===== src/rtl/pulse_stretcher_pkg.sv =====
// Shared types and helpers for the pulse stretcher.
package pulse_stretcher_pkg;

    typedef enum logic [1:0] {
        IDLE = 2'd0,
        HOLD = 2'd1,
        GAP  = 2'd2
    } state_e;

    // Timer must hold the larger of the two reload values (count - 1); never narrower than 1 bit.
    function automatic int unsigned timer_width(input int unsigned hold_cycles,
                                                input int unsigned gap_cycles);
        int unsigned longest;
        int unsigned width;
        longest = (hold_cycles > gap_cycles) ? hold_cycles : gap_cycles;
        width   = $clog2(longest);
        return (width < 1) ? 1 : width;
    endfunction

endpackage


===== src/rtl/pulse_stretcher_timer.sv =====
// Loadable down-counter that parks at zero; load has priority over counting.
module stretch_timer #(
    parameter int unsigned WIDTH = 2
) (
    input  logic             clk,
    input  logic             reset,
    input  logic             load,
    input  logic [WIDTH-1:0] load_value,
    output logic [WIDTH-1:0] value,
    output logic             zero
);

    logic [WIDTH-1:0] value_q;

    // Count down to zero and stop there; a reload always arrives before it would wrap.
    always_ff @(posedge clk) begin
        if (reset) begin
            value_q <= '0;
        end else if (load) begin
            value_q <= load_value;
        end else if (value_q != '0) begin
            value_q <= value_q - 1'b1;
        end
    end

    assign value = value_q;
    assign zero  = (value_q == '0);

endmodule


===== src/rtl/pulse_stretcher.sv =====
// Stretches single-cycle event pulses into fixed-width levels with a minimum low gap.
// Events arriving while busy are queued in a saturating counter, or retrigger the hold.
module pulse_stretcher
    import pulse_stretcher_pkg::*;
#(
    parameter int unsigned HOLD_CYCLES = 4,
    parameter int unsigned GAP_CYCLES  = 2,
    parameter int unsigned PEND_W      = 2,
    parameter int unsigned RETRIGGER   = 0
) (
    input  logic              clk,
    input  logic              reset,
    input  logic              pulse_in,
    input  logic              clear_ovf,
    output logic              level_out,
    output logic              busy,
    output logic [PEND_W-1:0] pending,
    output logic              overflow
);

    localparam int unsigned       TW        = timer_width(HOLD_CYCLES, GAP_CYCLES);
    localparam logic [TW-1:0]     HOLD_LOAD = TW'(HOLD_CYCLES - 1);
    localparam logic [TW-1:0]     GAP_LOAD  = TW'(GAP_CYCLES - 1);
    localparam logic [PEND_W-1:0] PEND_MAX  = '1;

    state_e            state_q, state_d;
    logic [PEND_W-1:0] pend_q, pend_d;
    logic              ovf_q, ovf_d;
    logic              level_q, busy_q;
    logic              enq;

    logic              tmr_load;
    logic [TW-1:0]     tmr_load_value;
    logic [TW-1:0]     tmr_value;
    logic              tmr_zero;

    stretch_timer #(
        .WIDTH (TW)
    ) u_timer (
        .clk        (clk),
        .reset      (reset),
        .load       (tmr_load),
        .load_value (tmr_load_value),
        .value      (tmr_value),
        .zero       (tmr_zero)
    );

    // Next-state, queue and timer-load decisions.
    always_comb begin
        state_d        = state_q;
        pend_d         = pend_q;
        ovf_d          = ovf_q & ~clear_ovf;
        tmr_load       = 1'b0;
        tmr_load_value = HOLD_LOAD;
        enq            = 1'b0;

        unique case (state_q)
            IDLE: begin
                if (pulse_in) begin
                    state_d  = HOLD;
                    tmr_load = 1'b1;
                end
            end
            HOLD: begin
                if (pulse_in && (RETRIGGER != 0)) begin
                    // Retrigger beats the hold->gap transition on the last cycle.
                    tmr_load = 1'b1;
                end else begin
                    enq = pulse_in;
                    if (tmr_zero) begin
                        state_d        = GAP;
                        tmr_load       = 1'b1;
                        tmr_load_value = GAP_LOAD;
                    end
                end
            end
            GAP: begin
                if (tmr_zero) begin
                    // A pulse on the final gap cycle is consumed directly as the next event,
                    // so a concurrent enqueue/dequeue leaves the count untouched.
                    if ((pend_q != '0) || pulse_in) begin
                        state_d  = HOLD;
                        tmr_load = 1'b1;
                        if (!pulse_in) begin
                            pend_d = pend_q - 1'b1;
                        end
                    end else begin
                        state_d = IDLE;
                    end
                end else begin
                    enq = pulse_in;
                end
            end
            default: begin
                state_d = IDLE;
            end
        endcase

        // Overflow set wins over a same-cycle clear.
        if (enq) begin
            if (pend_q == PEND_MAX) begin
                ovf_d = 1'b1;
            end else begin
                pend_d = pend_q + 1'b1;
            end
        end
    end

    // State, queue and registered outputs; reset overrides everything.
    always_ff @(posedge clk) begin
        if (reset) begin
            state_q <= IDLE;
            pend_q  <= '0;
            ovf_q   <= 1'b0;
            level_q <= 1'b0;
            busy_q  <= 1'b0;
        end else begin
            state_q <= state_d;
            pend_q  <= pend_d;
            ovf_q   <= ovf_d;
            level_q <= (state_d == HOLD);
            busy_q  <= (state_d != IDLE);
        end
    end

    assign level_out = level_q;
    assign busy      = busy_q;
    assign pending   = pend_q;
    assign overflow  = ovf_q;

endmodule

===== config.mk =====
export PLATFORM = ihp-sg13g2
export DESIGN_NAME = pulse_stretcher
export DESIGN_NICKNAME = d
export VERILOG_FILES = /design/src/rtl/pulse_stretcher_pkg.sv /design/src/rtl/pulse_stretcher_timer.sv /design/src/rtl/pulse_stretcher.sv
export SDC_FILE = /design/constraint.sdc
export NUM_CORES = 1
export LEC_CHECK = 0
export BUFFER_PORTS_ARGS = -buffer_cell sg13g2_buf_4
export CAP_MARGIN = 5
export CORE_AREA = 18 18 81 84
export DETAILED_ROUTE_END_ITERATION = 10
export DIE_AREA = 0 0 99 102
export PLACE_DENSITY_LB_ADDON = 0.05
export SLEW_MARGIN = 0
export SYNTH_ARGS = -nofsm -noshare
export SYNTH_HDL_FRONTEND = slang
export SYNTH_HIERARCHICAL = 1
export SYNTH_SLANG_ARGS = --single-unit
export TNS_END_PERCENT = 10

===== constraint.sdc =====
create_clock -name clk -period 1.23 [get_ports clk]
set_input_delay 0.3075 -clock clk [delete_from_list [all_inputs] [get_ports clk]]
set_output_delay 0.3075 -clock clk [all_outputs]
set_load 0.1 [all_outputs]

==> impl_metrics.ini, run 1 <==
[sta]
max_slew.worst_pin.slew_ns = 0.1633
drv_fanout = 0
min_period_ns = 1.055
period_share_pct = 85.78
slew_headroom_pct = 93.49
grt_setup_unrepaired = false
setup_tns_ns = 0
setup_viol = 0
final_hold_viol_count = 0
maxSlewViolCount = 0
skew_ns = 0.01005
fmax_mhz = 947.8

[clocking]
hold_buffers = 0
cts_tree = done
postCtsSetupBuffers = 0
path_clk_slew_ns = 0.06
numCtsBuffers = 3
htreeDepth = 1
clockBufferDepth = 2
clk_latency_ns = 0.16
cts_sinks = 8
post_cts_resize_count = 0
clock-root-buffer = buf_2

[floorplan]
fp.dieH_um = 102
tap_cells = 0
dieArea_um2 = 10100
dieWidth_um = 99
start_util_pct = 21.67
coreArea_um2 = 4010
rows = 17
io_pins = 9

[power]
peakVddDrop_mv = 2.900
p_leak_uw = 0.1833
totalPowerFinal_uw = 631.5
pwr_density_cell_nw_per_um2 = 583.0

[worst_setup_path]
crit_arrival_ns = 0.75
critPathTopFamily = buffers and inverters
path_buf_inv = 2
worst-path-max-fanout = 8
cp_slowest_cell = buf_4
cp-start-kind = register
path_cells = buf_1, buf_4
cp.required_ns = 0.92
worstSetupPathType = reg -> out
cp_slowest_stage_delay_ns = 0.22
setup.worst_path.end_class = output pin

[logic_synthesis]
synthDistinctLibCells = 21
synth.avg_cell_area_um2 = 14.98
yosys_warnings = 4
syn-instance-count = 58
synth_area_um2 = 869.1
yosysSeqAreaShare_pct = 45.10
synth_seq_cells = 8

[finish]
final_cell_area_um2 = 1083
nNetsFinal = 87
drive_above_1_share_pct = 17.28
stdcell_count = 81
num_antenna_cells = 0
final_common_cell = tiehi
mostFrequentLayoutCells = tiehi (9), dfrbpq_1 (8), buf_4 (8)
register_area_um2 = 391.9
area_growth_pct = 24.63
multi_input_area_um2 = 422.8
n_fill_cell = 294

[min_path]
hold_class = reg -> reg

[run_status]
status = finished, final reports clean

[placed_design]
dp_hpwl_um = 1321
placed_cells = 78
portBuffers = 8
gp_congestion = 0.4910
dpl_cell_area_um2 = 1056

[detailed_routing]
metal2_length_um = 849
wl_metal3_um = 759
wire_per_inst_um = 20.12
via_per_inst = 5.580
metal4_length_um = 21
vias = 452
postRouteAntennaNets = 0
post-route-drc-count = 0
wl_um = 1630
drtIter0Drc = 35
drt_pass1_iterations = 4

[global_route]
grt_pass1_wl_um = 2851
grt_pass1_vias = 498
antenna_found_initial = 0
grt_max_degree = 9
grt_overflow = 0
grt_usage_pct = 2.701

[flow_run]
maxCapViolations = 0
cell type report:
class                      count  share of cell area [%]
multi-input combinational     44                   39.03
sequential                     8                   36.18
timing repair buffer          14                   14.74
tie                            9                   6.030
clock buffer                   3                   2.513
inverter                       3                   1.508
routing by layer:
layer   share of wire [%]  track usage (%)
Metal5                  0                0
Metal4                1.3                0
Metal3                 47            4.385
Metal2                 52            6.629
stage by stage:
| stage | utilization, % | hold WS, ns | setup WS [ns] |
|---|---|---|---|
| after global placement | 26.33 | 0.3089 | 0.2015 |
| after floorplan | - | 0.2881 | 0.03866 |
| after detailed placement | 26.33 | 0.3067 | 0.1938 |
| final | 27.01 | 0.3156 | 0.1749 |
| after global routing | 27.01 | 0.3500 | 0.07918 |
| after CTS | 27.01 | 0.3214 | 0.1640 |
synthesized netlist by cell type:
cell type	n	share of area (%)
nand2b_1	5	5.2
dfrbpq_1	8	45
nor2_1	6	5.0
nor2b_1	2	2.1
nor4_1	2	2.5
a21oi_1	6	6.3
nor2b_2	2	2.9
buf_8	1	2.7
or2_1	2	2.1
nand3b_1	2	2.9
or4_1	1	1.7
a22oi_1	1	1.2
a21o_1	1	1.5
nand4_1	1	1.3
a221oi_1	1	1.7
nor3_2	1	1.9
nand2_1	5	4.2
nor3_1	1	1.0
o21ai_1	5	5.2
tiehi	2	1.7
inv_1	3	1.9
logic make-up after synthesis:
kind of cell,after synthesis,synth area share (%)
simple gates,30,32.78
compound gates,14,15.86
flops,8,45.10
buf+inv,4,4.593
other cells,2,1.670
sequential cells by signal, summed over array words and instances (netlist names):
signal	flops
overflow	1
level_out	1
pending	2
state_q	1
u_timer/value	2
busy	1
tightest hold or removal path: stages (launching register included):
cell	delay, ns
dfrbpq_1	0.19
nand2b_1	0.04
a21oi_1	0.05
path summary, 6_finish.rpt:
| check | start | end | slack, ns | cells after the start |
|---|---|---|---|---|
| min | overflow | overflow | 0.32 | 2 |
| max | pending[0] | pending[0] | 0.17 | 2 |
| max reg2reg | u_timer/value[1] | u_timer/value[0] | 0.22 | 7 |
| min reg2reg | overflow | overflow | 0.32 | 2 |
report_power, final:
group	switching [uW]	internal, uW	total, uW
Sequential	8.96	375	384
Clock	62.2	48.4	111
Combinational	86.6	50.4	137
Total	158	474	632
No activity file was read; power rests on OpenSTA's default activity.
==> run 2, diff against run 1 <==
PLACE_DENSITY = 0.46   (was unset)
PLACE_DENSITY_LB_ADDON = unset   (was 0.05)
clock period = 1.3 ns   (was 1.23 ns; I/O delays follow)
==> run 2 against run 1 <==
- worst setup slack improved by 0.064 ns
- sequential cell count did not move
- register-to-register slack better by 0.02 ns
- highest routed layer is now Metal3
- global-route usage fell by 0.40 points
- critical path type is now reg -> reg
- first-iteration DRC count decreased by 29%
- non-clock buffer count down 2
==> impl_metrics.ini, run 2 (synthesis gave the netlist of run 1 again) <==
[worst_setup_path]
cp.required_ns = 1.33
r2r_start = state_q[1]
setup.worst_path.end_class = register
worstSetupPathType = reg -> reg
crit_arrival_ns = 1.09
crit_start = state_q[1]
cp-endpoint = u_timer/value[1]
worst-path-max-fanout = 7
r2r_cells = 6
r2r_end = u_timer/value[1]
cp-start-kind = register
timing.reg2reg.setup_slack_ns = 0.24

[placed_design]
gp_congestion = 0.4417
portBuffers = 8
dp_hpwl_um = 1134
placed_cells = 76

[finish]
mostFrequentLayoutCells = tiehi (9), dfrbpq_1 (8), buf_4 (8)
area_growth_pct = 22.96
final_common_cell = tiehi
n_fill_cell = 294
stdcell_count = 79
nNetsFinal = 85
utilization_pct = 26.65
num_antenna_cells = 0
drive_above_1_share_pct = 17.72

[detailed_routing]
wl_um = 1437
drtIter0Drc = 25
drt_pass1_iterations = 3
wl_metal3_um = 696
post-route-drc-count = 0
metal2_length_um = 741
wire_per_inst_um = 18.19
postRouteAntennaNets = 0
metal4_length_um = 0
via_per_inst = 5.392
vias = 426

[sta]
skew_ns = 0.006070
hold_slack_ns = 0.3149
period_share_pct = 81.63
setup_viol = 0
min_period_ns = 1.061
setup_tns_ns = 0
fmax_mhz = 942.3
final_hold_viol_count = 0
grt_setup_unrepaired = false
maxSlewViolCount = 0
max_slew.worst_pin.slew_ns = 0.1624
slew_headroom_pct = 93.52
drv_fanout = 0

[power]
p_leak_uw = 0.1842
peakVddDrop_mv = 2.186
totalPowerFinal_uw = 586.7
pwr_density_cell_nw_per_um2 = 549.0

[floorplan]
io_pins = 9
dieArea_um2 = 10100
tap_cells = 0
start_util_pct = 21.67
fp.dieH_um = 102
dieWidth_um = 99
rows = 17
coreArea_um2 = 4010

[min_path]
hold_depth = 2
hp-start = overflow
hold_class = reg -> reg

[clocking]
hold_buffers = 0
cts_tree = done
htreeDepth = 1
clk_latency_ns = 0.15
post_cts_resize_count = 0
postCtsSetupBuffers = 0
clock-root-buffer = buf_2
numCtsBuffers = 3
cts_sinks = 8
clockBufferDepth = 2
path_clk_slew_ns = 0.05

[flow_run]
maxCapViolations = 0

[global_route]
grt_usage_pct = 2.305
grt_overflow = 0
antenna_found_initial = 0
grt_max_degree = 9
grt_pass1_wl_um = 2448
grt_pass1_vias = 429

[run_status]
status = finished, final reports clean
run 2: cell types whose count changed in the layout (fill, tap and decap cells not counted):
cell	change
buf_1	-2
run 2: worst min path at each step:
stage and to:
4_1_cts u_timer/value[1], 3_5_place_dp u_timer/value[0], 2_1_floorplan u_timer/value[1], 3_3_place_gp overflow, 6_report overflow, 5_1_grt u_timer/value[1]
run 2: final cells by class:
type	count	area [um^2]	share of cell area (%)
Multi-Input combinational cell	44	422.8	39.56
Sequential cell	8	391.9	36.67
Timing Repair Buffer	12	145.2	13.58
Tie cell	9	65.32	6.112
Clock buffer	3	27.22	2.547
Inverter	3	16.33	1.528
run 2: worst max-delay path, stage by stage (launching register included):
cell and delay, ns:
dfrbpq_1 0.27, nand2b_1 0.13, nor2b_1 0.11, o21ai_1 0.08, nand2_1 0.14, nand3b_1 0.13
a21oi_1 0.09
run 2: through the flow:
step	instance area, um^2	setup WS (ns)
after floorplan	919.9	0.1087
after global placement	1041	0.2553
after detailed placement	1041	0.2697
after CTS	1069	0.2393
after global routing	1069	0.1048
final	1069	0.2388
run 2: layer usage:
layer   GRT usage [%]  vias to the layer above  part of all wire (%)
Metal2          4.984                      188                    52
Metal4              0                        0                     0
Metal3          4.274                        0                    48
Metal5              0                        -                     0
Metal1              -                      238                     -
run 2: power by group:
part | total (uW) | internal, uW | switching [uW]
clock network | 96.2 | 45.6 | 50.5
logic | 126 | 46.7 | 78.9
registers | 365 | 355 | 9.51
total | 587 | 448 | 139
==> run 3, diff against run 2 <==
clock period = 1 ns   (was 1.3 ns; I/O delays follow)
==> run 3 against run 2 <==
- sequential power grew 31%
- critical endpoint is now u_timer/value[0]
- count of clock-buffer cells in the layout grew 1
- first-iteration DRC count shrank 16%
- clock power grew 48%
- global-route usage grew 0.17 points
==> impl_metrics.ini, run 3 (synthesis gave the netlist of run 1 again) <==
[run_status]
status = finished, final reports clean

[worst_setup_path]
timing.reg2reg.setup_slack_ns = 0.05
r2r_start = u_timer/value[0]
cp-start-kind = register
worst-path-max-fanout = 4
r2r_cells = 7
setup.worst_path.end_class = register
cp.required_ns = 1.03
worstSetupPathType = reg -> reg
r2r_end = u_timer/value[0]
crit_arrival_ns = 0.98
cp-endpoint = u_timer/value[0]
crit_start = u_timer/value[0]

[placed_design]
gp_congestion = 0.4355
dp_hpwl_um = 1219
dpl_cell_area_um2 = 1076
portBuffers = 8

[clocking]
numCtsBuffers = 3
cts_tree = done
path_clk_slew_ns = 0.05
hold_buffers = 0
clockBufferDepth = 2
clock-root-buffer = buf_2
clk_latency_ns = 0.16
htreeDepth = 1
cts_sinks = 8

[finish]
num_antenna_cells = 0
n_fill_cell = 293
utilization_pct = 28.60
final_cell_area_um2 = 1147
final_common_cell = buf_1
mostFrequentLayoutCells = buf_1 (10), tiehi (9), nor2_1 (6), a21oi_1 (6), buf_4 (6)
nNetsFinal = 90
area_growth_pct = 31.94
drive_above_1_share_pct = 24.71

[min_path]
hold_class = in -> reg

[power]
power.switching_uw = 193.2
pwr_density_cell_nw_per_um2 = 700.1
p_seq_share_pct = 59.5
p_int_uw = 609.5
power_frac_clock_pct = 17.7
peakVddDrop_mv = 2.656
netSwitchingFraction_pct = 24.06
totalPowerFinal_uw = 802.8
pwr-share-comb_pct = 22.8
p_leak_uw = 0.1807

[floorplan]
rows = 17
dieWidth_um = 99
fp.dieH_um = 102
io_pins = 9
tap_cells = 0
coreArea_um2 = 4010
start_util_pct = 21.67
dieArea_um2 = 10100

[sta]
slew_headroom_pct = 92.85
min_period_ns = 0.9481
maxSlewViolCount = 0
setup_viol = 0
period_share_pct = 94.81
grt_setup_unrepaired = true
drv_fanout = 0
max_slew.worst_pin.slew_ns = 0.1793
fmax_mhz = 1055
final_hold_viol_count = 0
skew_ns = 0.006104
setup_tns_ns = 0

[detailed_routing]
postRouteAntennaNets = 0
wl_um = 1563
via_per_inst = 5.118
drt_pass1_iterations = 4
metal4_length_um = 7
vias = 435
post-route-drc-count = 0
wl_metal3_um = 647
metal2_length_um = 909
wire_per_inst_um = 18.39
drtIter0Drc = 21

[global_route]
grt_max_degree = 9
grt_usage_pct = 2.472
grt_pass1_vias = 463
grt_overflow = 0
grt_pass1_wl_um = 2606
antenna_found_initial = 0

[flow_run]
maxCapViolations = 0
[run 3: cell count changes in the layout (fill, tap and decap cells not counted), sizes merged]
| cell | previous run | this run |
|---|---|---|
| buf | 15 | 21 |
[run 3: critical path, stage by stage, from the launching register on]
cell      delay [ns]
dfrbpq_1        0.20
nor2_1          0.04
nand2b_1        0.10
nor2b_2         0.10
o21ai_1         0.07
nand2_2         0.11
or2_1           0.12
o21ai_1         0.08
[run 3: timing repair]
action / CTS / global route
endpoints found under the setup margin: 0 / 5
resized for setup: 0 / 6
setup buffers: 0 / 1
[run 3: power groups by stage]
stage | combinational (uW) | clock, uW | sequential [uW]
after global routing | 198 | 165 | 480
after global placement | 170 | 0 | 481
after CTS | 171 | 147 | 475
after detailed placement | 170 | 0 | 482
final | 183 | 142 | 478
after floorplan | 79.9 | 0 | 526
[run 3: layout make-up]
class,count,area [um^2],area share (%)
multi-input cells,44,430.0,37.50
flip-flops and latches,8,401.0,34.97
repair buffers,17,199.6,17.41
tie cells,9,65.32,5.696
clock buffers,4,34.47,3.006
inverters,3,16.33,1.424
[run 3: how the worst min path moves through the flow]
stage,cells after the start,start,to
after floorplan,2,u_timer/value[0],u_timer/value[1]
final,2,reset,overflow
after global routing,2,reset,pending[1]
after CTS,2,reset,overflow
after global placement,2,overflow,overflow
after detailed placement,2,overflow,overflow
[run 3: metrics by stage]
stage / hold WS [ns] / worst slack, ns / instances
after CTS: 0.2375 / 0.01597 / 84
after detailed placement: 0.3078 / 0.03963 / 80
after global routing: 0.2307 / -0.04325 / 85
after floorplan: 0.2882 / -0.02746 / 65
after global placement: 0.2966 / 0.06942 / 80
final: 0.2399 / 0.05194 / 85
[run 3: layer usage]
metal	track usage [%]	vias up	part of all wire, %
Metal5	0	-	0
Metal4	0	0	0.45
Metal3	3.902	4	41
Metal2	6.206	182	58
Metal1	-	249	-
